`config.mk`:
```
export PLATFORM = ihp-sg13g2
export DESIGN_NAME = decoder_scan_nx
export DESIGN_NICKNAME = d
export VERILOG_FILES = /design/src/rtl/decoder_scan_nx_pkg.sv /design/src/rtl/decoder_scan_nx_onehot_dec.sv /design/src/rtl/decoder_scan_nx.sv
export SDC_FILE = /design/constraint.sdc
export NUM_CORES = 1
export LEC_CHECK = 0
export ABC_AREA = 1
export BUFFER_PORTS_ARGS = -buffer_cell sg13g2_buf_1
export CORE_AREA = 20 20 83 86
export DETAILED_ROUTE_END_ITERATION = 12
export DIE_AREA = 0 0 103 106
export HOLD_SLACK_MARGIN = 0.06
export PLACE_DENSITY = 0.52
export REMOVE_ABC_BUFFERS = 1
export SYNTH_ARGS = -nofsm -noshare
export SYNTH_HDL_FRONTEND = slang
export SYNTH_HIERARCHICAL = 1
export SYNTH_SLANG_ARGS = --single-unit
```
`constraint.sdc`:
```
create_clock -name clk -period 3 [get_ports clk]
set_input_delay 0.45 -clock clk [delete_from_list [all_inputs] [get_ports clk]]
set_output_delay 0.45 -clock clk [all_outputs]
set_load 0.01 [all_outputs]
```
`src/rtl/decoder_scan_nx_pkg.sv`:
```
// Shared FSM encoding and sizing helpers for the registered decoder/scanner.
package decoder_scan_nx_pkg;

    typedef enum logic [1:0] {
        ST_IDLE   = 2'd0,
        ST_DECODE = 2'd1,
        ST_SCAN   = 2'd2
    } state_t;

    // Dwell counter width: enough to hold DWELL, never narrower than one bit.
    function automatic int cnt_width(input int dwell);
        int w;
        w = $clog2(dwell + 1);
        return (w < 1) ? 1 : w;
    endfunction

endpackage

```
`src/rtl/decoder_scan_nx_onehot_dec.sv`:
```
// Combinational code to active-high one-hot decoder, shared by DECODE and SCAN paths.
// Latency 0 cycles; no flow control (pure function of code).
module onehot_dec #(
    parameter int SEL_W = 2
) (
    input  logic [SEL_W-1:0]      code,
    output logic [(2**SEL_W)-1:0] onehot
);

    always_comb begin
        onehot       = '0;
        onehot[code] = 1'b1;
    end

endmodule

```
`src/rtl/decoder_scan_nx.sv`:
```
// Registered one-hot decoder with self-timed scan mode (DECODE on sel_vld, SCAN every DWELL cycles).
// Latency 1 cycle from sampled inputs to y/idx/wrap; no backpressure, every sel_vld is accepted.
module decoder_scan_nx
    import decoder_scan_nx_pkg::*;
#(
    parameter int SEL_W      = 2,
    parameter int DWELL      = 4,
    parameter bit ACTIVE_LOW = 1'b0
) (
    input  logic                  clk,
    input  logic                  rst,
    input  logic                  en,
    input  logic                  mode,
    input  logic [SEL_W-1:0]      sel_i,
    input  logic                  sel_vld,
    output logic [(2**SEL_W)-1:0] y,
    output logic [SEL_W-1:0]      idx,
    output logic                  wrap
);

    localparam int OUT_W = 2**SEL_W;
    localparam int CNT_W = cnt_width(DWELL);
    localparam logic [CNT_W-1:0] CNT_LAST = CNT_W'(DWELL - 1);
    localparam logic [OUT_W-1:0] Y_IDLE   = ACTIVE_LOW ? '1 : '0;

    state_t            state, nxt_state;
    logic [CNT_W-1:0]  cnt, nxt_cnt;
    logic [SEL_W-1:0]  nxt_idx, idx_inc, dec_code;
    logic [OUT_W-1:0]  nxt_act, y_act, dec_oh;
    logic              nxt_wrap;

    assign idx_inc = idx + SEL_W'(1);
    assign y_act   = ACTIVE_LOW ? ~y : y;

    // Decoder input chosen separately from the next-state logic so the shared
    // decoder never sits inside a combinational feedback path.
    always_comb begin
        dec_code = '0;
        if (en && !mode)
            dec_code = sel_i;
        else if (en && mode && state == ST_SCAN)
            dec_code = idx_inc;
    end

    onehot_dec #(.SEL_W(SEL_W)) u_dec (
        .code   (dec_code),
        .onehot (dec_oh)
    );

    always_comb begin
        nxt_state = state;
        nxt_cnt   = cnt;
        nxt_idx   = idx;
        nxt_act   = y_act;
        nxt_wrap  = 1'b0;
        if (!en) begin
            nxt_state = ST_IDLE;
            nxt_cnt   = '0;
            nxt_idx   = '0;
            nxt_act   = '0;
        end else if (!mode) begin
            nxt_state = ST_DECODE;
            nxt_cnt   = '0;
            if (sel_vld) begin
                nxt_idx = sel_i;
                nxt_act = dec_oh;
            end else if (state != ST_DECODE) begin
                nxt_idx = '0;
                nxt_act = '0;
            end
        end else begin
            nxt_state = ST_SCAN;
            if (state != ST_SCAN) begin
                // Fresh scan: line 0 counts its entry cycle as the first dwell cycle.
                nxt_cnt = '0;
                nxt_idx = '0;
                nxt_act = {{(OUT_W-1){1'b0}}, 1'b1};
            end else if (cnt == CNT_LAST) begin
                nxt_cnt  = '0;
                nxt_idx  = idx_inc;
                nxt_act  = dec_oh;
                nxt_wrap = (idx_inc == '0);
            end else begin
                nxt_cnt = cnt + CNT_W'(1);
            end
        end
    end

    // Polarity applied on the register input so y leaves the flop directly.
    always_ff @(posedge clk) begin
        if (rst) begin
            state <= ST_IDLE;
            cnt   <= '0;
            idx   <= '0;
            wrap  <= 1'b0;
            y     <= Y_IDLE;
        end else begin
            state <= nxt_state;
            cnt   <= nxt_cnt;
            idx   <= nxt_idx;
            wrap  <= nxt_wrap;
            y     <= ACTIVE_LOW ? ~nxt_act : nxt_act;
        end
    end

endmodule
```
# Word-level counts from Yosys, hierarchy flattened
# Cells that the tools add are included.
classes:
  n_addsub: 2
  magnitude_cmp: 2
  eq_ne: 5
  mux: 15
  bitwise_logic: 3
  n_reduce_logical: 11
op_table:
  columns: ["operator", "count"]
  rows:
  - ["$mux 4", 5]
  - ["$mux 2", 8]
  - ["$reduce_or 5->1", 2]
  - ["$logic_and 1x1->1", 4]
  - ["$add 3x1->3 const B", 1]
  - ["$eq 3x2->1 const B", 1]
  - ["$lt 2x3->1 const B", 1]
  - ["$ne 3x1->1 const B", 1]
  - ["$not 1->1", 3]
  - ["$reduce_bool 3->1", 1]
  - ["$add 2x1->2 const B", 1]
  - ["$demux 1 s2", 1]
  - ["$eq 2x2->1 const B", 1]
  - ["$ge 2x1->1 const B", 1]
  - ["$logic_not 2->1", 1]
  - ["$ne 2x1->1 const B", 1]
  - ["$ne 2x2->1 const B", 1]
  - ["$reduce_and 2->1", 1]
  - ["$reduce_or 2->1", 1]
  - ["$logic_not 1->1", 1]
  - ["$mux 1", 1]
word_totals:
  ff_bits: 12
  inputBits: 7
  output_inout_bits: 7
  word_cells: 43

# Longest topological paths before layout
# Gate-level depths: netlist (run 1).
logic_depth:
  word_depth: 11
  depth_mapped: 10

# Hierarchy
# Netlist (run 1), hierarchy kept.
by_module_without_submodules:
  columns: ["mod", "instances", "cells_per_inst", "area_per_inst_um2"]
  rows:
  - ["decoder_scan_nx", 1, 89, 1232.0]
  - ["onehot_dec", 1, 7, 61.7]

# Worst setup path after synthesis (run 1)
# Ideal clock, no wire load.
synth_timing:
  kind: "in2reg"
  from: "input port mode"
  to: "register y[0]"
  t_arrival_ns: 1.190
  setup_slack_ns: 1.692
  stages: 9
  n_path_buf: 0
  path_cell_list: "nand3_1 -> nor2_1 -> a21oi_1 -> nor2_1 -> nor2_1 -> nor2b_1 -> a21oi_1 -> nand2_1 -> nor2b_2"
synth_via:
  elab_chain_len: 11
  elab_cells_between_ends: 18
synth_lines:
  columns: ["item", "line", "text"]
  rows:
  - ["from (decl)", "decoder_scan_nx.sv:13", "input logic mode,"]
  - ["$logic_and 1x1->1 (2 in series)", "decoder_scan_nx.sv:41", "else if (en && mode && state == ST_SCAN)"]
  - ["$mux 2", "decoder_scan_nx.sv:41", null]
  - ["$mux 2 *", "decoder_scan_nx.sv:39", "if (en && !mode)"]
  - ["via dec_code[1]", "decoder_scan_nx.sv:28", "logic [SEL_W-1:0] nxt_idx, idx_inc, dec_code;"]
  - ["$lt 2x3->1 (implied by the code) / $ge 2x1->1 (equally long branches)", "decoder_scan_nx_onehot_dec.sv:12", "onehot[code] = 1'b1;"]
  - ["$logic_and 1x1->1 (implied by the code)", "decoder_scan_nx_onehot_dec.sv:12", null]
  - ["$mux 1 (implied by the code)", "decoder_scan_nx_onehot_dec.sv:12", null]
  - ["$demux 1 s2 *", "decoder_scan_nx_onehot_dec.sv:12", null]
  - ["via dec_oh[0]", "decoder_scan_nx.sv:29", "logic [OUT_W-1:0] nxt_act, y_act, dec_oh;"]
  - ["$mux 4", "decoder_scan_nx.sv:78", "end else if (cnt == CNT_LAST) begin"]
  - ["$mux 4", "decoder_scan_nx.sv:73", "if (state != ST_SCAN) begin"]
  - ["$mux 4 *", "decoder_scan_nx.sv:61", "end else if (!mode) begin"]
  - ["to (signal assigned)", "decoder_scan_nx.sv:102", "y <= ACTIVE_LOW ? ~nxt_act : nxt_act;"]
  - ["to (decl)", "decoder_scan_nx.sv:16", "output logic [(2**SEL_W)-1:0] y,"]
# The timed path passes the listed nets; every way through them passes the cells marked *. The select of a mux whose other input is x is not followed.
# A chain may end at the register's enable or synchronous reset.

# Worst setup path after layout (run 1)
# Ends and elaborated chain as after synthesis.

==> impl_metrics.py, run 1 <==
metrics = {
    "logic_synthesis": {
        "ys.flop_type": "dfrbpq_1",
        "yosysSeqAreaShare": 0.4544,
        "synth.top_cell.area_share": 0.4544,
        "ys_warn_count": 4,
        "synth_cells": 96,
        "synth_area_leader_cell": "dfrbpq_1",
        "synth_commonest_cells": "nand2_1 (23), nor2_1 (13), dfrbpq_1 (12)",
        "synth.avg_cell_area_um2": 13.48,
        "netlist_area_mm2": 0.001294,
        "synthTopCellsByArea": "dfrbpq_1 (45%), nand2_1 (13%), nor2_1 (7.3%)",
        "yosysMostFrequentCell": "nand2_1",
        "ys_types": 16,
        "ys_ff_latch": 12,
    },
    "hold_path": {
        "hold_class": "flip-flop to flip-flop",
    },
    "final_layout": {
        "syn2layout_area_growth_pct": 16.13,
        "multi_input_area_um2": 606.0,
        "seqCellArea_um2": 587.9,
        "fillers": 267,
        "antenna_cells": 0,
        "stdcell_area_mm2": 0.001502,
        "fin_nets": 133,
        "layout-drive-gt1-share": 0.1694,
    },
    "timing": {
        "drv_fanout": 0,
        "fin_crit_ns": 1.418,
        "finalCritPeriodShare": 0.4726,
        "holdWs_ns": 0.2934,
        "hold_viol": 0,
        "fmax_mhz": 705.3,
        "worstMarginPinSlew_ns": 0.2167,
        "tns_ns": 0,
        "finalSetupViolations": 0,
        "relSlewSlack": 0.9136,
        "final_max_slew_viol_count": 0,
        "fin_worst_skew_ns": 0.001742,
        "rsz0062_at_grt": "no",
    },
    "flow_run": {
        "maxCapViolCount": 0,
    },
    "power": {
        "p_int_uw": 251.2,
        "peakVddDrop_mv": 1.196,
        "sw_frac_of_total": 0.1608,
        "leakage_nw": 141.4,
        "p_sw_uw": 48.16,
        "combPwrFrac": 0.094,
        "powerDensity_mw_per_mm2": 199.4,
        "pwr-share-seq": 0.735,
        "power_frac_clock": 0.171,
    },
    "floorplan": {
        "coreArea_mm2": 0.003774,
        "die_height_um": 106,
        "die_x_um": 103,
        "dieArea_mm2": 0.01092,
        "rows": 16,
        "num_io_pins": 14,
        "taps": 0,
        "start_util": 0.3428,
    },
    "global_routing": {
        "antenna_found_initial": 0,
        "grt_overflow": 0,
        "grt_pass1_wl_mm": 3.463,
        "gr-usage-all-layers": 0.02957,
        "grt_pass1_vias": 621,
        "grt_max_degree": 9,
    },
    "route": {
        "drc": 0,
        "vias": 565,
        "drtIter0Drc": 30,
        "dr.pass1.iters": 4,
        "wire_per_inst_um": 15.60,
        "drt_wl_total_mm": 1.935,
        "ant_nets": 0,
        "vias_per_cell": 4.556,
    },
    "worst_setup_path": {
        "worstPathCellList": "buf_1, nand3_1, nor2_1, a21oi_1, nor2_1, nor2_1, nor2b_1, a21oi_1, nand2_1, nor2b_2",
        "cp_slowest_cell": "nor2_1",
        "arrival_ns": 1.48,
        "critPathKind": "primary input to flip-flop",
        "critPathMaxFanout": 7,
        "startpoint_type": "primary input",
        "cp_common_cell": "nor2_1",
        "endpoint_kind": "flip-flop",
        "cpPeakStageDelay_ns": 0.18,
        "cp_data_required_time_ns": 3.06,
    },
    "clocking": {
        "cts_buffers": 3,
        "cts_buffer_depth": 2,
        "clock_latency_ns": 0.16,
        "path_clk_slew_ns": 0.07,
        "cts_hold_buf": 0,
        "cts_setup_buffers": 0,
        "cts-resized-gates": 0,
        "root_buffer": "buf_2",
        "htree_levels": 1,
        "cts.sink_count": 12,
        "cts_tree": "built",
    },
    "outcome": {
        "status": "finished, final reports clean",
    },
    "placed_design": {
        "dp_hpwl_mm": 1.647,
        "gp_congestion": 0.4980,
        "place.port_buffers": 13,
        "place_area_mm2": 0.001475,
    },
}
[routing by layer]
metal   vias up  GRT usage  wire length (um)
Metal5        -          0                 0
Metal4        0          0                11
Metal3        2    0.04937               978
Metal2      222    0.07218               945
Metal1      341          -                 -
[stage by stage]
| stage | power, mW | util | worst slack [ns] | instances |
|---|---|---|---|---|
| after floorplan | 0.2448 | - | 1.692 | 107 |
| after global placement | 0.2521 | 0.3909 | 1.426 | 121 |
| after detailed placement | 0.2526 | 0.3909 | 1.410 | 121 |
| after CTS | 0.3030 | 0.3981 | 1.597 | 124 |
| after global routing | 0.3131 | 0.3981 | 1.489 | 124 |
| final | 0.2995 | 0.3981 | 1.582 | 124 |
[area by class of cell]
type | count | share of cell area
Clock buffer | 3 | 0.01812
Inverter | 15 | 0.06159
Multi-Input combinational cell | 68 | 0.4034
Tie cell | 12 | 0.05797
Timing Repair Buffer | 14 | 0.06763
Sequential cell | 12 | 0.3913
[final timing paths]
check / slack (ns) / cells past startpoint / startpoint / end
setup / recovery: 1.58 / 10 / mode / y[0]$_SDFFE_PP0P_
hold reg to reg: 0.29 / 1 / cnt[0]$_SDFF_PP0_ / cnt[0]$_SDFF_PP0_
hold / removal: 0.29 / 1 / cnt[0]$_SDFF_PP0_ / cnt[0]$_SDFF_PP0_
setup reg to reg: 1.80 / 9 / state[1]$_SDFF_PP0_ / y[0]$_SDFFE_PP0P_
[logic make-up after synthesis]
logic type,after synthesis,share of synthesized area
AO/OA/AOI/OAI,3,0.02104
XOR/XNOR,1,0.01122
buffers and inverters,15,0.07153
flip-flops,12,0.4544
other,1,0.005610
AND/OR/NAND/NOR,64,0.4362
[flip-flops by register name, summed over array words and instances (netlist names)]
| name | flops |
|---|---|
| cnt | 3 |
| idx | 2 |
| wrap | 1 |
| y | 4 |
| state | 2 |
[placed cells by master, fill, tap and decap left out, drive strengths merged]
| cell type | netlist | routed |
|---|---|---|
| inv | 15 | 15 |
| tiehi | 1 | 12 |
| xnor2 | 1 | 1 |
| nor4 | 1 | 1 |
| a21oi | 3 | 3 |
| nand3b | 3 | 3 |
| buf | 0 | 17 |
| dfrbpq | 12 | 12 |
| nor2 | 17 | 17 |
| nor2b | 11 | 11 |
| nand3 | 5 | 5 |
| nand2 | 27 | 27 |
[critical path: cells and delay by family]
family	cells	cell delay, ns
AND/OR/NAND/NOR	7	0.78
buffers and inverters	1	0.13
AO/OA/AOI/OAI	2	0.13
[power by group through the flow]
stage | logic (mW) | registers, mW | clock network (mW)
after floorplan | 0.0201 | 0.225 | 0
after global placement | 0.0278 | 0.224 | 0
after detailed placement | 0.0283 | 0.224 | 0
after CTS | 0.0283 | 0.220 | 0.0549
after global routing | 0.0321 | 0.219 | 0.0616
final | 0.0281 | 0.220 | 0.0513
No activity file was read; power rests on OpenSTA's default activity.
==> run 2: changes to the inputs <==
PLACE_DENSITY = 0.54   (was 0.52)
clock period = 1.1 ns   (was 3 ns; I/O delays follow)
==> run 2 against run 1 <==
Global-route usage up 0.17 points. Sequential cell count unchanged. Hold slack worse by 0.071 ns. Largest cell class unchanged. Highest routed layer is now Metal3.
==> impl_metrics.py, run 2 (synthesis results as in run 1) <==
metrics = {
    "outcome": {
        "status": "finished, final reports clean",
    },
    "timing": {
        "finalSetupViolations": 0,
        "holdWs_ns": 0.2227,
        "final_max_slew_viol_count": 0,
        "hold_viol": 0,
        "fin_worst_skew_ns": 0.0004169,
        "tns_ns": 0,
        "relSlewSlack": 0.9355,
        "fin_crit_ns": 1.091,
        "drv_fanout": 0,
        "fmax_mhz": 916.8,
        "finalCritPeriodShare": 0.9916,
        "worstMarginPinSlew_ns": 0.1618,
        "rsz0062_at_grt": "yes",
    },
    "clocking": {
        "cts_hold_buf": 0,
        "cts_buffer_depth": 2,
        "htree_levels": 1,
        "cts_buffers": 3,
        "cts.sink_count": 12,
        "cts_tree": "built",
        "clock_latency_ns": 0.16,
        "path_clk_slew_ns": 0.07,
        "root_buffer": "buf_2",
    },
    "floorplan": {
        "coreArea_mm2": 0.003774,
        "rows": 16,
        "taps": 0,
        "dieArea_mm2": 0.01092,
        "start_util": 0.3428,
        "die_height_um": 106,
        "num_io_pins": 14,
        "die_x_um": 103,
    },
    "worst_setup_path": {
        "startpoint": "state[0]$_SDFF_PP0_",
        "critPathMaxFanout": 3,
        "arrival_ns": 1.14,
        "endpoint_kind": "flip-flop",
        "critPathKind": "flip-flop to flip-flop",
        "cp_data_required_time_ns": 1.15,
        "startpoint_type": "flip-flop",
        "r2r-start": "state[0]$_SDFF_PP0_",
    },
    "final_layout": {
        "fillers": 254,
        "layout-drive-gt1-share": 0.2190,
        "syn2layout_area_growth_pct": 25.67,
        "fin_nets": 146,
        "fin_util": 0.4308,
        "reg_top3": "y (4), cnt (3)",
        "largest_register": "y",
        "seqCellArea_um2": 591.5,
        "fin_cells": 137,
        "final_cell_mix": "buf_1 (26), nand2_1 (23), tiehi (12)",
        "largest_reg_flops": 4,
        "layout_commonest_cell": "buf_1",
        "antenna_cells": 0,
        "multi_input_area_um2": 627.8,
    },
    "route": {
        "wire_per_inst_um": 15.99,
        "routed-wl-metal3_mm": 1.057,
        "vias_per_cell": 4.599,
        "wl_metal4_um": 0,
        "dr.pass1.iters": 4,
        "vias": 630,
        "drc": 0,
        "drtIter0Drc": 44,
        "drt_wl_total_mm": 2.190,
        "metal2_length_mm": 1.132,
        "ant_nets": 0,
    },
    "power": {
        "peakVddDrop_mv": 5.912,
        "p_int_uw": 691.7,
        "pwr-share-seq": 0.722,
        "power_frac_clock": 0.172,
        "sw_frac_of_total": 0.1674,
        "leakage_nw": 137.3,
        "combPwrFrac": 0.106,
        "powerDensity_mw_per_mm2": 511.2,
        "p_sw_uw": 139.1,
    },
    "placed_design": {
        "dp_hpwl_mm": 1.829,
        "place_inst": 131,
        "place.port_buffers": 13,
        "gp_congestion": 0.4919,
    },
    "global_routing": {
        "grt_max_degree": 7,
        "grt_pass1_wl_mm": 3.758,
        "antenna_found_initial": 0,
        "grt_overflow": 0,
        "gr-usage-all-layers": 0.03131,
        "grt_pass1_vias": 675,
    },
    "hold_path": {
        "hold_class": "primary input to flip-flop",
        "hp-start": "rst",
    },
    "flow_run": {
        "maxCapViolCount": 0,
    },
}
[run 2: changes by cell type in the layout (fill, tap and decap cells not counted), sizes merged]
cell and delta:
buf +13
[run 2: critical path: stages (launching register included)]
cell and delay, ns:
dfrbpq_2 0.20, inv_4 0.03, nand3_1 0.14, nor2_2 0.10
a21oi_2 0.05, nor2_2 0.07, buf_2 0.10, nand2_2 0.05
inv_2 0.03, nand3b_1 0.07, nand2_1 0.05, nor2b_1 0.09
[run 2: timing repair]
action                                  in CTS  in global routing
endpoints found under the setup margin       3                  4
resized for setup                            1                  7
pin swaps                                    0                  3
setup buffers                                0                  3
[run 2: final timing paths]
check | to | slack, ns | depth (start not counted)
hold / removal | state[1]$_SDFF_PP0_ | 0.22 | 4
hold reg to reg | cnt[0]$_SDFF_PP0_ | 0.30 | 1
setup / recovery | y[3]$_SDFFE_PP0P_ | 0.009 | 11
setup reg to reg | y[3]$_SDFFE_PP0P_ | 0.009 | 11
[run 2: routing by layer]
layer / vias to the layer above / GRT usage / part of all wire
Metal1: 368 / - / -
Metal3: 0 / 0.05464 / 0.48
Metal2: 262 / 0.07310 / 0.52
Metal4: 0 / 0 / 0
Metal5: - / 0 / 0
[run 2: through the flow]
| step | cell area (um^2) | setup WS [ns] | power, mW |
|---|---|---|---|
| after floorplan | 1374 | 0.03721 | 0.6676 |
| after global placement | 1550 | -0.03782 | 0.6944 |
| final | 1626 | 0.009241 | 0.8310 |
| after global routing | 1626 | -0.08936 | 0.8631 |
| after detailed placement | 1550 | -0.06433 | 0.6956 |
| after CTS | 1582 | 0.004960 | 0.8322 |
[run 2: area by class of cell]
class                   instances  area share
multi-input cells              68      0.3862
flip-flops and latches         12      0.3638
repair buffers                 27      0.1217
inverters                      15     0.05804
tie cells                      12     0.05357
clock buffers                   3     0.01674
[run 2: power groups by stage]
stage	clock network (mW)	logic, mW	registers [mW]
floorplan	0	0.0549	0.613
global placement	0	0.0834	0.611
detailed placement	0	0.0844	0.611
CTS	0.148	0.0853	0.599
global route	0.164	0.100	0.599
finish	0.143	0.0884	0.600
